===== config.mk =====
export PLATFORM = asap7
export DESIGN_NAME = uart_receiver_top
export DESIGN_NICKNAME = d
export VERILOG_FILES = /design/src/rtl/uart_receiver_top.sv
export SDC_FILE = /design/constraint.sdc
export NUM_CORES = 1
export LEC_CHECK = 0
export ABC_AREA = 1
export BUFFER_PORTS_ARGS = -buffer_cell BUFx2_ASAP7_75t_R
export CAP_MARGIN = 20
export CORE_ASPECT_RATIO = 1.1
export CORE_MARGIN = 1
export CORE_UTILIZATION = 60
export CORNER = TC
export DETAILED_ROUTE_END_ITERATION = 10
export GPL_TIMING_DRIVEN = 1
export PLACE_DENSITY_LB_ADDON = 0.05
export SETUP_SLACK_MARGIN = 15.0
export SLEW_MARGIN = 10
export SYNTH_ARGS = -nofsm -noshare
export SYNTH_HDL_FRONTEND = slang
export SYNTH_SLANG_ARGS = --single-unit

===== constraint.sdc =====
# times in ps, capacitances in fF
create_clock -name clk -period 870 [get_ports clk]
set_clock_uncertainty 15 [all_clocks]
set_input_delay 87 -clock clk [delete_from_list [all_inputs] [get_ports clk]]
set_output_delay 87 -clock clk [all_outputs]
set_load 10 [all_outputs]

===== src/rtl/uart_receiver_top.sv =====
// UART receiver (8N1) feeding a small byte FIFO that drives a single
// active-low seven-segment digit. ASCII '0'..'9' are shown as digits and
// every other byte is shown as '-'.
module uart_receiver_top #(
    parameter int CLK_FREQ   = 27000000,
    parameter int BAUD       = 115200,
    parameter int OVERSAMPLE = 16,
    parameter int FIFO_DEPTH = 8
) (
    input  logic       clk,
    input  logic       rst,
    input  logic       RxBit,
    output logic [6:0] sseg
);

    // Sample-tick divider, rounded to the nearest whole clock count.
    localparam int SAMPLE_RATE = BAUD * OVERSAMPLE;
    localparam int DIV_RAW     = (CLK_FREQ + SAMPLE_RATE / 2) / SAMPLE_RATE;
    localparam int DIV         = (DIV_RAW < 1) ? 1 : DIV_RAW;
    localparam int DIV_W       = (DIV < 2) ? 1 : $clog2(DIV);
    localparam logic [DIV_W-1:0] DIV_LAST = DIV_W'(DIV - 1);

    // Tick counting within one bit period.
    localparam int TICK_W = $clog2(OVERSAMPLE + 1);
    localparam logic [TICK_W-1:0] HALF_LAST = TICK_W'(OVERSAMPLE / 2 - 1);
    localparam logic [TICK_W-1:0] FULL_LAST = TICK_W'(OVERSAMPLE - 1);

    // FIFO addressing; pointers carry one extra wrap bit.
    localparam int AW = $clog2(FIFO_DEPTH);
    localparam int PW = AW + 1;

    localparam logic [6:0] SEG_BLANK = 7'b1111111;
    localparam logic [6:0] SEG_DASH  = 7'b0111111;

    typedef enum logic [1:0] {
        ST_IDLE  = 2'd0,
        ST_START = 2'd1,
        ST_DATA  = 2'd2,
        ST_STOP  = 2'd3
    } state_t;

    // Byte to active-low segment pattern (bits g..a).
    function automatic logic [6:0] seg_decode(input logic [7:0] b);
        logic [6:0] p;
        case (b)
            8'h30:   p = 7'b1000000;
            8'h31:   p = 7'b1111001;
            8'h32:   p = 7'b0100100;
            8'h33:   p = 7'b0110000;
            8'h34:   p = 7'b0011001;
            8'h35:   p = 7'b0010010;
            8'h36:   p = 7'b0000010;
            8'h37:   p = 7'b1111000;
            8'h38:   p = 7'b0000000;
            8'h39:   p = 7'b0010000;
            default: p = SEG_DASH;
        endcase
        return p;
    endfunction

    logic              sync1_r;
    logic              sync2_r;
    logic              rx_s;
    logic [DIV_W-1:0]  div_cnt_r;
    logic              tick_s;

    state_t            state_r;
    logic [TICK_W-1:0] tick_cnt_r;
    logic [2:0]        bit_cnt_r;
    logic [7:0]        shift_r;
    logic              push_r;
    logic              armed_r;

    logic [7:0]        mem_r [FIFO_DEPTH];
    logic [PW-1:0]     wr_ptr_r;
    logic [PW-1:0]     rd_ptr_r;
    logic              full_s;
    logic              empty_s;
    logic              do_push_s;
    logic              do_pop_s;
    logic [6:0]        sseg_r;

    // Two-flop synchronizer for the asynchronous serial line (idles high).
    always_ff @(posedge clk or posedge rst) begin
        if (rst) begin
            sync1_r <= 1'b1;
            sync2_r <= 1'b1;
        end else begin
            sync1_r <= RxBit;
            sync2_r <= sync1_r;
        end
    end

    assign rx_s = sync2_r;

    // Free-running divider producing one sample tick every DIV clocks.
    always_ff @(posedge clk or posedge rst) begin
        if (rst) begin
            div_cnt_r <= '0;
        end else if (div_cnt_r == DIV_LAST) begin
            div_cnt_r <= '0;
        end else begin
            div_cnt_r <= div_cnt_r + DIV_W'(1);
        end
    end

    assign tick_s = (div_cnt_r == DIV_LAST);

    // Receive FSM: start detect, mid-bit sampling, stop check and push pulse.
    // armed_r blocks a new start after a framing error until the line is seen high.
    always_ff @(posedge clk or posedge rst) begin
        if (rst) begin
            state_r    <= ST_IDLE;
            tick_cnt_r <= '0;
            bit_cnt_r  <= 3'd0;
            shift_r    <= 8'h00;
            push_r     <= 1'b0;
            armed_r    <= 1'b1;
        end else begin
            push_r <= 1'b0;
            case (state_r)
                ST_IDLE: begin
                    if (rx_s == 1'b1) begin
                        armed_r <= 1'b1;
                    end else if (armed_r) begin
                        tick_cnt_r <= '0;
                        state_r    <= ST_START;
                    end
                end
                ST_START: begin
                    if (tick_s) begin
                        if (tick_cnt_r == HALF_LAST) begin
                            tick_cnt_r <= '0;
                            bit_cnt_r  <= 3'd0;
                            state_r    <= (rx_s == 1'b0) ? ST_DATA : ST_IDLE;
                        end else begin
                            tick_cnt_r <= tick_cnt_r + TICK_W'(1);
                        end
                    end
                end
                ST_DATA: begin
                    if (tick_s) begin
                        if (tick_cnt_r == FULL_LAST) begin
                            tick_cnt_r <= '0;
                            shift_r    <= {rx_s, shift_r[7:1]};
                            if (bit_cnt_r == 3'd7) begin
                                state_r <= ST_STOP;
                            end else begin
                                bit_cnt_r <= bit_cnt_r + 3'd1;
                            end
                        end else begin
                            tick_cnt_r <= tick_cnt_r + TICK_W'(1);
                        end
                    end
                end
                ST_STOP: begin
                    if (tick_s) begin
                        if (tick_cnt_r == FULL_LAST) begin
                            tick_cnt_r <= '0;
                            if (rx_s == 1'b1) begin
                                push_r <= 1'b1;
                            end else begin
                                armed_r <= 1'b0;
                            end
                            state_r <= ST_IDLE;
                        end else begin
                            tick_cnt_r <= tick_cnt_r + TICK_W'(1);
                        end
                    end
                end
                default: begin
                    state_r <= ST_IDLE;
                end
            endcase
        end
    end

    assign empty_s   = (wr_ptr_r == rd_ptr_r);
    assign full_s    = (wr_ptr_r[AW] != rd_ptr_r[AW]) &&
                       (wr_ptr_r[AW-1:0] == rd_ptr_r[AW-1:0]);
    assign do_push_s = push_r && !full_s;
    assign do_pop_s  = !empty_s;

    // FIFO storage; a push into a full FIFO is ignored.
    always_ff @(posedge clk) begin
        if (do_push_s) begin
            mem_r[wr_ptr_r[AW-1:0]] <= shift_r;
        end
    end

    // FIFO pointers; push and pop in the same cycle both advance.
    always_ff @(posedge clk or posedge rst) begin
        if (rst) begin
            wr_ptr_r <= '0;
            rd_ptr_r <= '0;
        end else begin
            if (do_push_s) begin
                wr_ptr_r <= wr_ptr_r + PW'(1);
            end
            if (do_pop_s) begin
                rd_ptr_r <= rd_ptr_r + PW'(1);
            end
        end
    end

    // Display stage: decode the popped byte on the pop edge, otherwise hold.
    always_ff @(posedge clk or posedge rst) begin
        if (rst) begin
            sseg_r <= SEG_BLANK;
        end else if (do_pop_s) begin
            sseg_r <= seg_decode(mem_r[rd_ptr_r[AW-1:0]]);
        end else begin
            sseg_r <= sseg_r;
        end
    end

    assign sseg = sseg_r;

endmodule


==> metrics.md <==
| Metric | Value |
|---|---|
| Status | finished clean |
| Critical Path RT | 906 ps |
| Largest net degree at the start of global routing | 42 |
| Final period util | 0.564 |
| DRC | 0 |
| DRT iter0 DRCs | 104 |
| Fin Hold WS | 16.1 ps |
| Max Freq | 2040 MHz |
| Worst skew pair latency | roughly 69 ps |
| Most common cell after layout, fill and taps aside | NAND2x1 |
| Vias per Instance | between 6 and 7 |
| Syn-to-layout area delta | 4.58% |
| Global-route wire length before repair | ~2400 um |
| Post-route minimum period | ~490 ps |
| Fin. max-slew vios | 0 |
| Area of the multi-input gates | between 40 and 50 um2 |
| RSZ-0062 raised after global routing | no |
| Filler cells | just under 800 |
| Max_slew headroom | 0.254 |
| Seq/Total Area, Yosys | 0.398 |
| DR vias | about 5,000 |
| Final Power | ~330 uW |
| Synthesized flop and latch total | roughly 110 |
| Fin Setup TNS | 0 ps |
| WL final | 1460 um |
| Post-Layout Inst Area | around 90 um2 |
| Die Wd | 13.4 um |
| I/O Pins | 10 |
| Max incr delay on CP | about 150 ps |
| Worst-path cell chain | INVx3, NAND2x1, OAI21x1, NOR2x1, NAND2x1, NOR2x1, NOR2x2, NOR2x1, AOI21x1, NAND2x2, AOI21x1 |
| Maximum vdd drop | around 1.4 mV |
| Total die area | about 200 um2 |
| Clock Path Buffers | 2 |
| Cts repair resizes | 0 |
| Core area | 141 um2 |
| Seq. cell area | about 34 um2 |
| DP Area | 87.7 um2 |
| Worst hold path class | in -> reg |
| Crit path DAT | 527 ps |
| Cts bufs inserted | 9 |
| Clk slew on worst S/H paths | about 32 ps |
| Nets | about 700 |
| Critical setup path kind | reg -> reg |
| Leak | approximately 0.075 uW |
| Slew at the pin closest to its max-slew limit | 239 ps |
| Commonest non-fill, non-tap cells in the layout | 199 x NAND2x1, 101 x INVx1, 64 x DFFHQNx1 |
| Standard-cell rows | between 40 and 50 |
| Die Ht | 14.5 um |
| Avg WL per Cell | between 1.5 and 2 um |
| Distinct cells, synth | 35 |
| CP startpoint kind | flip-flop |
| Mapped cell area | approximately 86 um2 |
| Fin. Hold Viols | 0 |
| Clk pwr share | 0.246 |
| Detail Route Antenna Nets | 0 |
| CTS tree | done |
| Buf+Inv Stages, Crit Path | 1 |
| Crit path max fanout | 18 |
| Starting Density | 0.610 |
| Maxcap violations | 0 |
| Combinational fraction of design power | 0.326 |
| Int Pwr | 208 uW |
| Drt pass-1 iters | 3 |
| Synth Warn # | 1 |
| Clk root buf | BUFx4 |
| Antenna diodes | 0 |
| Power Density | between 3000 and 4000 nW/um2 |
| FF-to-FF setup slack | 380 ps |
| Syn Inst Count | 686 |
| Vias in the first global route | 4,854 |
| Most frequent CP cell | NOR2x1 |
| GR Util All Layers | 0.0970 |
| Port bufs | 9 |
| CP Capture Type | flip-flop |
| Setup-failing EPs final | 0 |
| Mean Syn Cell Area | about 0.13 um2 |
| Seq pwr share | 0.428 |
| GPL Wtd Cong | 0.592 |
| H-tree levels | 3 |
| Dpl hpwl | about 1100 um |
| Switching share of power | 0.379 |
| DP Cell Count | 797 |
| Non-Filler Instances | 814 |
| Clk sinks | 105 |
| Switching power | 127 uW |
| Overflow after GRT | 0 |
| Critical Path Slowest Stage Cell | DFFASRHQNx1 |
| CP top delay family | simple AND/OR/NAND/NOR gates |
| Share of layout cells above drive strength 1 | 0.125 |
-- worst paths after layout --
kind | startpoint | endpoint | cells after the start
min in group asynchronous | rst | div_cnt_r[2] | 2
max reg2reg | rd_ptr_r[1] | sseg[0] | 11
max | rd_ptr_r[1] | sseg[0] | 11
min | RxBit | sync1_r | 2
min reg2reg | sync1_r | rx_s | 1
max in group asynchronous | rst | sync1_r | 2
-- through the flow --
stage / util / setup slack (ps)
floorplan: - / 536
global placement: 0.623 / 397
detailed placement: 0.623 / 386
CTS: 0.638 / 386
global route: 0.638 / 361
finish: 0.638 / 380
-- power by group through the flow --
stage | clock, uW | combinational [uW] | sequential, uW
2_1_floorplan | 0 | 109 | 147
6_report | 82.4 | 109 | 143
3_3_place_gp | 0 | 109 | 148
3_5_place_dp | 0 | 109 | 149
5_1_grt | 87.4 | 114 | 144
4_1_cts | 83.4 | 110 | 143
-- final cells by class --
cell class | count | share of cell area
Clock inverter | 4 | 0.00698
Sequential cell | 105 | 0.381
Multi-Input combinational cell | 444 | 0.485
Tie cell | 41 | 0.0200
Timing Repair Buffer | 11 | 0.00909
Clock buffer | 12 | 0.0156
Tap cell | 92 | 0.0299
Inverter | 105 | 0.0529
-- registers in the layout, indices dropped and copies added, names as in the netlist --
name and flops:
tick_cnt_r 5, bit_cnt_r 3, armed_r 1, state_r 2, sync1_r 1, sseg 7, wr_ptr_r 4, div_cnt_r 4
rd_ptr_r 4, mem_r 64, rx_s 1, push_r 1, shift_r 8
-- logic make-up after synthesis --
kind of cell,after synthesis,share of synthesized area
AOI/OAI and AO/OA,111,0.143
and+or+nand+nor,318,0.336
DFF,105,0.398
other,1,0.000509
xor gates and xnor gates,15,0.0280
buffers and inverters,136,0.0942
-- cells in the mapped netlist, drive strengths merged --
| master | n | area share |
|---|---|---|
| NAND2 | 203 | 0.21 |
| INV | 105 | 0.055 |
| NOR2 | 68 | 0.076 |
| DFFHQN | 64 | 0.22 |
| OAI21 | 43 | 0.058 |
| DFFASRHQN | 41 | 0.18 |
| BUF | 31 | 0.039 |
| AO21 | 26 | 0.026 |
| AOI21 | 26 | 0.035 |
| AND2 | 19 | 0.019 |
| AND3 | 13 | 0.013 |
| XOR2 | 13 | 0.024 |
| OR3 | 10 | 0.010 |
| OA21 | 8 | 0.0095 |
| NAND3 | 3 | 0.0056 |
| AO32 | 2 | 0.0027 |
| AOI211 | 2 | 0.0041 |
| XNOR2 | 2 | 0.0037 |
| AND4 | 1 | 0.0012 |
| AOI22 | 1 | 0.0017 |
| OA211 | 1 | 0.0014 |
| OA22 | 1 | 0.0017 |
| OAI22 | 1 | 0.0017 |
| OR2 | 1 | 0.0010 |
| TIEHI | 1 | 0.00051 |
-- worst register-to-register path, stage by stage (launching register included) --
cell	delay [ps]
DFFASRHQNx1	153
INVx3	86
NAND2x1	29
OAI21x1	19
NOR2x1	14
NAND2x1	17
NOR2x1	21
NOR2x2	32
NOR2x1	26
AOI21x1	26
NAND2x2	20
AOI21x1	15
-- metal layers --
layer,track usage,part of all wire,routed length [um],up-vias
M3,0.195,0.51,740,169
M6,0,0,0,0
M1,-,-,-,2094
M5,0.0220,0.014,21,0
M2,0.235,0.42,611,2814
M7,0,0,0,-
M4,0.0205,0.058,84,20
-- timing repair --
action / CTS / global route
hold buffers: 1 / 0
setup buffers: 0 / 0
endpoints found under the hold margin: 1 / 0
No activity file was read; power rests on OpenSTA's default activity.
